**src/rtl/decrypt_code.sv**
```systemverilog
// Receive-side descrambler and framer: regenerates the 4-bit LFSR keystream,
// recovers plaintext, hunts for the sync byte and deserialises framed payload.
module decrypt_code #(
  parameter logic [7:0] SYNC_WORD   = 8'hA5,
  parameter int         FRAME_BYTES = 4,
  parameter int         MISS_MAX    = 2,
  parameter logic [3:0] LFSR_SEED   = 4'b0001
) (
  input  logic       i_clk,
  input  logic       i_reset,
  input  logic       i_code,
  output logic [7:0] o_data,
  output logic       o_valid,
  output logic       o_sof,
  output logic       o_locked,
  output logic       o_sync_err
);

  localparam logic [0:0] ST_HUNT   = 1'b0;
  localparam logic [0:0] ST_LOCKED = 1'b1;

  localparam logic [7:0] FRAME_LAST = FRAME_BYTES[7:0];
  localparam logic [3:0] MISS_LIM   = MISS_MAX[3:0];

  logic [3:0] ks_q, ks_d;
  logic [7:0] sh_q, sh_d;
  logic [0:0] state_q, state_d;
  logic [2:0] bit_q, bit_d;
  logic [7:0] byte_q, byte_d;
  logic [3:0] miss_q, miss_d;
  logic [7:0] data_q, data_d;
  logic       valid_q, valid_d;
  logic       sof_q, sof_d;
  logic       err_q, err_d;

  logic       plain_bit;
  logic [7:0] window;
  logic [7:0] byte_next;
  logic [3:0] miss_inc;

  always_comb begin
    plain_bit = i_code ^ ks_q[0];
    window    = {sh_q[6:0], plain_bit};
    byte_next = (byte_q == FRAME_LAST) ? 8'd0 : byte_q + 8'd1;
    miss_inc  = miss_q + 4'd1;

    ks_d    = {ks_q[3] ^ ks_q[0], ks_q[3:1]};
    sh_d    = window;
    state_d = state_q;
    bit_d   = bit_q;
    byte_d  = byte_q;
    miss_d  = miss_q;
    data_d  = data_q;
    valid_d = 1'b0;
    sof_d   = 1'b0;
    err_d   = 1'b0;

    case (state_q)
      ST_HUNT: begin
        if (window == SYNC_WORD) begin
          state_d = ST_LOCKED;
          bit_d   = 3'd0;
          byte_d  = 8'd0;
          miss_d  = 4'd0;
        end
      end
      default: begin
        bit_d = bit_q + 3'd1;
        if (bit_q == 3'd7) begin
          byte_d = byte_next;
          if (byte_next != 8'd0) begin
            valid_d = 1'b1;
            data_d  = window;
            sof_d   = (byte_next == 8'd1);
          end else if (window == SYNC_WORD) begin
            miss_d = 4'd0;
          end else begin
            // Bad header: flywheel until the miss limit, then fall back to hunting.
            err_d  = 1'b1;
            miss_d = miss_inc;
            if (miss_inc >= MISS_LIM) begin
              state_d = ST_HUNT;
            end
          end
        end
      end
    endcase
  end

  always_ff @(posedge i_clk or posedge i_reset) begin
    if (i_reset) begin
      ks_q    <= LFSR_SEED;
      sh_q    <= 8'h00;
      state_q <= ST_HUNT;
      bit_q   <= 3'd0;
      byte_q  <= 8'd0;
      miss_q  <= 4'd0;
      data_q  <= 8'h00;
      valid_q <= 1'b0;
      sof_q   <= 1'b0;
      err_q   <= 1'b0;
    end else begin
      ks_q    <= ks_d;
      sh_q    <= sh_d;
      state_q <= state_d;
      bit_q   <= bit_d;
      byte_q  <= byte_d;
      miss_q  <= miss_d;
      data_q  <= data_d;
      valid_q <= valid_d;
      sof_q   <= sof_d;
      err_q   <= err_d;
    end
  end

  assign o_data     = data_q;
  assign o_valid    = valid_q;
  assign o_sof      = sof_q;
  assign o_sync_err = err_q;
  assign o_locked   = (state_q == ST_LOCKED);

endmodule

```
**config.mk**
```make
export PLATFORM = ihp-sg13g2
export DESIGN_NAME = decrypt_code
export DESIGN_NICKNAME = d
export VERILOG_FILES = /design/src/rtl/decrypt_code.sv
export SDC_FILE = /design/constraint.sdc
export NUM_CORES = 1
export LEC_CHECK = 0
export ABC_AREA = 1
export BUFFER_PORTS_ARGS = -buffer_cell sg13g2_buf_2
export CORE_MARGIN = 25
export CORE_UTILIZATION = 50
export CTS_CLUSTER_DIAMETER = 30
export DETAILED_ROUTE_END_ITERATION = 10
export PLACE_DENSITY = 0.68
export SLEW_MARGIN = 5
export SYNTH_ARGS = -nofsm -noshare
export SYNTH_HDL_FRONTEND = slang
export SYNTH_SLANG_ARGS = --single-unit
```
**constraint.sdc**
```tcl
create_clock -name i_clk -period 1.8 [get_ports i_clk]
set_clock_uncertainty 0.2 [all_clocks]
set_input_delay 0.36 -clock i_clk [delete_from_list [all_inputs] [get_ports i_clk]]
set_output_delay 0.36 -clock i_clk [all_outputs]
set_load 0.1 [all_outputs]
```
# ---- Word level (Yosys, flattened, before mapping)
# Cells that the tools add are included.
dict set report word_totals {
  word_cells 54
  register_bits 38
  out_inout_bits 12
}
dict set report op_classes {
  order_cmp 1
  eq_ne 6
  n_mux 27
  addsub 3
  n_reduce_logical 5
  n_bitwise 2
}
# operator count
set op_table {}
lappend op_table {{$mux W8} 4}
lappend op_table {{$mux W4} 5}
lappend op_table {{$mux W1} 16}
lappend op_table {{$add A8 B1 Y8 const B} 1}
lappend op_table {{$eq A8 B1 Y1 const B} 1}
lappend op_table {{$eq A8 B3 Y1 const B} 1}
lappend op_table {{$eq A8 B8 Y1 const B} 1}
lappend op_table {{$reduce_bool A8 Y1} 1}
lappend op_table {{$mux W3} 2}
lappend op_table {{$reduce_and A3 Y1} 2}
lappend op_table {{$add A4 B1 Y4 const B} 1}
lappend op_table {{$ge A4 B2 Y1 const B} 1}
lappend op_table {{$add A3 B1 Y3 const B} 1}
lappend op_table {{$eq A3 B3 Y1 const B} 1}
lappend op_table {{$ne A2 B1 Y1 const B} 1}
lappend op_table {{$ne A2 B2 Y1 const B} 1}
lappend op_table {{$reduce_and A2 Y1} 1}
lappend op_table {{$reduce_bool A2 Y1} 1}
lappend op_table {{$xor A1 B1 Y1} 2}

# ---- Logic depth before layout (Yosys ltp)
# Gate-level depths: netlist of run 1.
dict set report depth {
  word_depth 7
  mapped_depth 13
}

# ---- Worst setup path before layout of run 1
# OpenSTA, ideal clock, no wires.
dict set report synth_timing {
  path_type {flip-flop to flip-flop}
  startpoint {register state_q (netlist: o_locked)}
  endpoint {register byte_q[7]}
  setup_ps 125
  path_stages_with_launch 8
  required_time_ps 1475
  setup_slack_ps 273
  arrival_ps 1201
  path_buffers 0
  path_cell_list {dfrbpq_1 nand2_1 nor2_1 inv_1 nand2_2 inv_1 nand2_1 o21ai_1}
}
dict set report synth_between {
  elab_chain_cells 2
  word_cells_on_any_way 4
  cone_classes {eq/ne (1); mux (1); reduce/logical (2)}
}
# element line_no
set synth_lines {}
lappend synth_lines {{from (decl)} 27} ;# logic [0:0] state_q, state_d;
lappend synth_lines {{from (signal assigned)} 105} ;# state_q <= state_d;
lappend synth_lines {{$ne A2 B1 Y1 (no line) / $reduce_bool A2 Y1 (equally long branches)} --}
lappend synth_lines {{$reduce_and A2 Y1 (no line)} --}
lappend synth_lines {{to (signal assigned)} 107} ;# byte_q <= byte_d;
lappend synth_lines {{to (decl)} 29} ;# logic [7:0] byte_q, byte_d;
# Several ways; a longest one is shown, not always the timed one.
# A chain may end at the register's enable or synchronous reset.

# ---- Worst setup path after layout of run 1
dict set report layout_timing {
  startpoint {register byte_q[1]}
  endpoint {register miss_q[1]}
}
dict set report layout_between {
  elab_chain_cells 5
  word_cells_on_any_way 6
  cone_classes {add/sub (1); eq/ne (2); mux (1); reduce/logical (2)}
}
# element line_no
set layout_lines {}
lappend layout_lines {{$add A8 B1 Y8 / $eq A8 B3 Y1 (equally long branches)} 44} ;# byte_next = (byte_q == FRAME_LAST) ? 8'd0 : byte_q + 8'd1;
lappend layout_lines {{$mux W8 (*)} 44}
lappend layout_lines {{$reduce_bool A8 Y1 (*)} 71} ;# if (byte_next != 8'd0) begin
lappend layout_lines {{$ne A2 B2 Y1 (no line) (*)} --}
lappend layout_lines {{$reduce_and A3 Y1 (no line) (*)} --}
lappend layout_lines {{to (signal assigned)} 108} ;# miss_q <= miss_d;
lappend layout_lines {{to (decl)} 30} ;# logic [3:0] miss_q, miss_d;
# Every way passes the cells marked *; elsewhere a longest branch is shown, timed or not.

==> results of run 1 <==
power by group:
group / internal (mW) / switching (mW) / total [mW]
Clock: 0.186 / 0.181 / 0.367
Sequential: 1.44 / 0.115 / 1.56
Combinational: 0.217 / 0.584 / 0.801
worst max-delay path: stages, from the launching register on:
cell	delay, ns
dfrbpq_1	0.22
nand2_2	0.10
nor3_2	0.10
nand3_1	0.12
nand2_1	0.08
nand3_1	0.12
nor2b_2	0.09
nand3_1	0.13
buf_1	0.11
nand2_1	0.07
nand3_1	0.09
nand2_1	0.05
placed cells by master (no fill, tap or decap), drive strengths merged:
master   n
inv     26
nand4    2
o21ai   19
buf     37
nand2b   2
xnor2    4
nand2   44
nor3     4
nor2    17
nand3   16
xor2     1
nor2b    5
a21oi    2
dfrbpq  38
layer usage:
layer | vias to the layer above | global-route usage, % | part of all wire [%]
Metal1 | 676 | - | -
Metal2 | 560 | 10.5 | 53
Metal3 | 12 | 6.96 | 46
Metal4 | 0 | 0 | 1.5
Metal5 | - | 0 | 0
registers in the layout, summed over array words and instances (netlist names), 3 cells and up:
| name | flops |
|---|---|
| miss_q | 4 |
| bit_q | 3 |
| sh_q | 7 |
| ks_q | 4 |
| o_data | 8 |
| byte_q | 8 |
logic make-up after synthesis:
kind of cell / Yosys count / share of synthesized area [%]
AO/OA/AOI/OAI: 21 / 6.29
XOR/XNOR: 5 / 2.40
buffers and inverters: 25 / 5.16
flip-flops: 38 / 61.5
AND/OR/NAND/NOR: 90 / 24.6
area by class of cell:
class / instances / area, sq um / area share [%]
sequential: 38 / 1860 / 55.2
inverter: 24 / 132 / 3.92
timing repair buffer: 28 / 232 / 6.87
clock buffer: 9 / 131 / 3.87
multi-input combinational: 116 / 1010 / 29.9
clock inverter: 2 / 10.9 / 0.322
repair_timing:
item                       CTS  global route
setup endpoints to repair    0            13
setup buffers                0             2
gates resized for setup      0             3
hold buffers                 0             0
cell usage after synthesis (all sizes together):
| library cell | count |
|---|---|
| nand2b | 2 |
| nand2 | 44 |
| buf | 1 |
| xnor2 | 4 |
| xor2 | 1 |
| a21oi | 2 |
| nand3 | 16 |
| inv | 24 |
| dfrbpq | 38 |
| nand4 | 2 |
| nor3 | 4 |
| nor2 | 17 |
| nor2b | 5 |
| o21ai | 19 |
worst paths after layout:
path	cells past startpoint	slack (ns)	start	endpoint
max	11	0.19	byte_q[1]	miss_q[1]
min	0	0.004	ks_q[2]	ks_q[1]
max reg2reg	11	0.19	byte_q[1]	miss_q[1]
min reg2reg	0	0.004	ks_q[2]	ks_q[1]
max in group asynchronous	4	0.81	i_reset	o_sof
min in group asynchronous	3	0.35	i_reset	miss_q[2]
==> results.sh, run 1 <==
export IMPL_drive_gt1_share_pct=16.6
export IMPL_ir_worst_vdd_mv=5.16
export IMPL_hold_class="flop to flop"
export IMPL_p_per_area_nw_per_um2=807
export IMPL_yosysSeqAreaShare_pct=61.5
export IMPL_fillers=322
export IMPL_ant_nets=0
export IMPL_synth_top_cell_area_share_pct=61.5
export IMPL_io_pins=15
export IMPL_dpl_cell_area_sq_um=3220
export IMPL_drv_fanout=0
export IMPL_worst_pin_slew_ns=0.282
export IMPL_grt_use_total_pct=4.25
export IMPL_timing_hold_ws_ns=0.00364
export IMPL_dpl_hpwl_microns=3500
export IMPL_vias=1248
export IMPL_design_area_sq_um=3380
export IMPL_core_area_sq_um=5840
export IMPL_portBuffers=14
export IMPL_grt_max_degree=9
export IMPL_cts_max_path_buffers=2
export IMPL_max_freq_mhz=621
export IMPL_fin_ws_ns=0.189
export IMPL_ys_types=19
export IMPL_max_slew_margin_pct=88.8
export IMPL_yosysWarnings=1
export IMPL_drtIter0Drc=64
export IMPL_ys_ff_latch=38
export IMPL_worstSetupPathType="flop to flop"
export IMPL_wl_metal2_microns=2420
export IMPL_rows=20
export IMPL_grt_ovfl_total=0
export IMPL_cts_reportedPaths_clkPinSlew_ns=0.04
export IMPL_h_tree_depth=3
export IMPL_first_global_vias=1300
export IMPL_start_kind="flop"
export IMPL_die_y_microns=128
export IMPL_synth_area_leaders="dfrbpq_1 62%, nand2_1 9.4%, o21ai_1 5.7%"
export IMPL_fin_nets=220
export IMPL_gp_congestion=0.503
export IMPL_clkSinkCount=38
export IMPL_crit_arrival_ns=1.51
export IMPL_endpoint_kind="flop"
export IMPL_instances_no_fill=217
export IMPL_cts_buffers=9
export IMPL_area_delta_synth_final_pct=11.6
export IMPL_path_max_fanout=4
export IMPL_n_antenna_cell=0
export IMPL_die_area_sq_um=16300
export IMPL_placedCellCount=204
export IMPL_status="complete, no violations"
export IMPL_grt_antenna_before_repair=0
export IMPL_die_w_microns=128
export IMPL_grt_pass1_wl_microns=7570
export IMPL_setup_viol=0
export IMPL_drv_cap=0
export IMPL_avgRoutedWirePerCell_microns=21.2
export IMPL_synth_top_area_cell="dfrbpq_1"
export IMPL_pre_cts_ws_ns=0.108
export IMPL_synthesis_area_sq_um=3030
export IMPL_cp_required_ns=1.70
export IMPL_taps=0
export IMPL_cts_tree="done"
export IMPL_min_period_ns=1.61
export IMPL_fin_setup_tns_ns=0
export IMPL_wl_metal4_microns=69
export IMPL_clk_latency_ns=0.22
export IMPL_vias_per_cell=5.75
export IMPL_drv_slew=0
export IMPL_postRouteWirelength_microns=4600
export IMPL_hold_viol=0
export IMPL_drc=0
export IMPL_cts_root_buf="buf_4"
export IMPL_synth_area_per_cell_sq_um=16.9
export IMPL_final_util_pct=57.8
export IMPL_dr_wl_metal3_microns=2110
export IMPL_power_leakage_nw=169
export IMPL_syn_nets=182
export IMPL_period_share_pct=89.5
export IMPL_start_util_pct=51.8
export IMPL_netlist_instances=179
export IMPL_drt_pass1_iter_count=4
export IMPL_p_total_mw=2.73
No activity file was read; power rests on OpenSTA's default activity.
==> inputs of run 2 (changes only) <==
--- a/config.mk
+++ b/config.mk
@@ -8,10 +8,10 @@
 export ABC_AREA = 1
 export BUFFER_PORTS_ARGS = -buffer_cell sg13g2_buf_2
 export CORE_MARGIN = 25
-export CORE_UTILIZATION = 50
+export CORE_UTILIZATION = 59
 export CTS_CLUSTER_DIAMETER = 30
 export DETAILED_ROUTE_END_ITERATION = 10
-export PLACE_DENSITY = 0.68
+export PLACE_DENSITY = 0.79
 export SLEW_MARGIN = 5
 export SYNTH_ARGS = -nofsm -noshare
 export SYNTH_HDL_FRONTEND = slang
==> constraint.sdc (replaced) <==
create_clock -name i_clk -period 1.9 [get_ports i_clk]
set_clock_uncertainty 0.2 [all_clocks]
set_input_delay 0.38 -clock i_clk [delete_from_list [all_inputs] [get_ports i_clk]]
set_output_delay 0.38 -clock i_clk [all_outputs]
set_load 0.1 [all_outputs]
==> run 2 against run 1 <==
  * Critical endpoint is now o_data[7]
  * Global-route usage up 0.44 points
  * Utilization up 12 points
  * Largest power group unchanged
  * Final cell count down 1.8%
  * Count of clock-buffer cells in the layout unchanged
  * Critical path type unchanged
  * Largest cell class unchanged
==> results.sh, run 2 (same netlist as run 1, synthesis figures left out) <==
export IMPL_cp_slowest_stage_delay_ns=0.23
export IMPL_grt_ovfl_total=0
export IMPL_pre_cts_ws_ns=0.0540
export IMPL_design_area_sq_um=3350
export IMPL_seq_area_sq_um=1860
export IMPL_cts_tree="done"
export IMPL_r2r_cells=11
export IMPL_grt_setup_unrepaired="false"
export IMPL_die_area_sq_um=14800
export IMPL_area_delta_synth_final_pct=10.9
export IMPL_wl_metal4_microns=122
export IMPL_gp_congestion=0.458
export IMPL_avgRoutedWirePerCell_microns=21.1
export IMPL_taps=0
export IMPL_reg2reg_from="byte_q[0]"
export IMPL_crit_slowest_cell="dfrbpq_1"
export IMPL_dr_wl_metal3_microns=2020
export IMPL_start_kind="flop"
export IMPL_period_share_pct=89.5
export IMPL_multiInputGateArea_sq_um=1010
export IMPL_layout_common_cells="39 x nand2_1, 38 x dfrbpq_1, 25 x inv_1"
export IMPL_vias_per_cell=5.86
export IMPL_instances_no_fill=213
export IMPL_hold_class="flop to flop"
export IMPL_cts_reportedPaths_clkPinSlew_ns=0.04
export IMPL_grt_max_degree=9
export IMPL_cts_buffers=9
export IMPL_setup_viol=0
export IMPL_final_util_pct=69.4
export IMPL_r2r_end="o_data[7]"
export IMPL_ant_nets=0
export IMPL_path_max_fanout=8
export IMPL_fin_ws_ns=0.199
export IMPL_path_cells="nand2_2 -> nor2_2 -> nand2_2 -> nor2_2 -> nand3_1 -> xnor2_1 -> nand3_1 -> nand2_2 -> buf_2 -> nand2_1 -> o21ai_1"
export IMPL_worstSetupStartpoint="byte_q[0]"
export IMPL_fin_setup_tns_ns=0
export IMPL_rows=18
export IMPL_vias=1248
export IMPL_first_global_vias=1270
export IMPL_grt_pass1_wl_microns=7500
export IMPL_status="complete, no violations"
export IMPL_worstSetupPathType="flop to flop"
export IMPL_min_period_ns=1.70
export IMPL_cts_resized=0
export IMPL_dpl_cell_area_sq_um=3190
export IMPL_dpl_hpwl_microns=3460
export IMPL_drtIter0Drc=72
export IMPL_placedCellCount=200
export IMPL_timing_hold_ws_ns=0.00805
export IMPL_drt_pass1_iter_count=4
export IMPL_ir_worst_vdd_mv=7.51
export IMPL_fillers=233
export IMPL_grt_antenna_before_repair=0
export IMPL_cts_root_buf="buf_4"
export IMPL_crit_arrival_ns=1.58
export IMPL_p_total_mw=2.57
export IMPL_postRouteWirelength_microns=4500
export IMPL_fin_nets=216
export IMPL_max_slew_margin_pct=88.4
export IMPL_drc=0
export IMPL_portBuffers=14
export IMPL_path_common_cell="nand2_2"
export IMPL_reg2reg_slack_ns=0.20
export IMPL_drv_cap=0
export IMPL_endpoint_kind="flop"
export IMPL_drv_slew=0
export IMPL_die_y_microns=122
export IMPL_n_antenna_cell=0
export IMPL_worst_pin_slew_ns=0.290
export IMPL_core_area_sq_um=4830
export IMPL_p_per_area_nw_per_um2=766
export IMPL_endpoint="o_data[7]"
export IMPL_layout_commonest_cell="nand2_1"
export IMPL_start_util_pct=62.6
export IMPL_clk_latency_ns=0.21
export IMPL_grt_use_total_pct=4.69
export IMPL_max_freq_mhz=588
export IMPL_cts_max_path_buffers=2
export IMPL_wl_metal2_microns=2360
export IMPL_drive_gt1_share_pct=16.0
export IMPL_io_pins=15
export IMPL_cp_required_ns=1.78
export IMPL_clkSinkCount=38
export IMPL_h_tree_depth=3
export IMPL_die_w_microns=122
export IMPL_drv_fanout=0
export IMPL_hold_viol=0
export IMPL_power_leakage_nw=110
## run 2: changes by cell type in the layout (fill, tap and decap cells not counted)
| cell | before | now |
|---|---|---|
| buf_1 | 12 | 8 |
| buf_2 | 16 | 15 |
| dlygate4sd3_1 | 0 | 1 |
| dfrbpq_1 | 37 | 38 |
| dfrbpq_2 | 1 | 0 |
## run 2: power by group
group / total [mW] / internal (mW) / switching [mW]
logic: 0.747 / 0.202 / 0.545
clock network: 0.347 / 0.177 / 0.170
registers: 1.48 / 1.37 / 0.110
## run 2: worst max-delay path: cells and delay by family (launching register included)
kind / cells / cell delay, ns
compound gates: 1 / 0.05
xor+xnor: 1 / 0.19
buf+inv: 1 / 0.14
flops: 1 / 0.23
simple gates: 8 / 0.76
## run 2: worst min-delay path by stage
| stage | startpoint | end | slack [ns] | cells after the start |
|---|---|---|---|---|
| 2_1_floorplan | ks_q[2] | ks_q[1] | -0.02 | 0 |
| 3_3_place_gp | ks_q[2] | ks_q[1] | -0.009 | 0 |
| 3_5_place_dp | ks_q[2] | ks_q[1] | -0.01 | 0 |
| 4_1_cts | sh_q[0] | sh_q[1] | 0.008 | 0 |
| 5_1_grt | sh_q[0] | sh_q[1] | 0.02 | 0 |
| 6_report | sh_q[0] | sh_q[1] | 0.008 | 0 |
## run 2: timing repair
action | CTS | global route
endpoints found under the setup margin | 0 | 5
setup buffers | 0 | 1
hold buffers | 1 | 0
hold endpoints to repair | 1 | 0
## run 2: area by class of cell
type                    instances  share of cell area [%]
repair buffers                 24                    6.27
inverters                      24                    3.95
flip-flops and latches         38                    55.5
clock inverters                 2                   0.324
multi-input cells             116                    30.1
clock buffers                   9                    3.89
## run 2: per-layer routing
layer | global-route usage [%] | part of all wire (%) | vias to the layer above
Metal1 | - | - | 670
Metal2 | 11.7 | 52 | 557
Metal3 | 7.56 | 45 | 21
Metal4 | 0 | 2.7 | 0
Metal5 | 0 | 0 | -
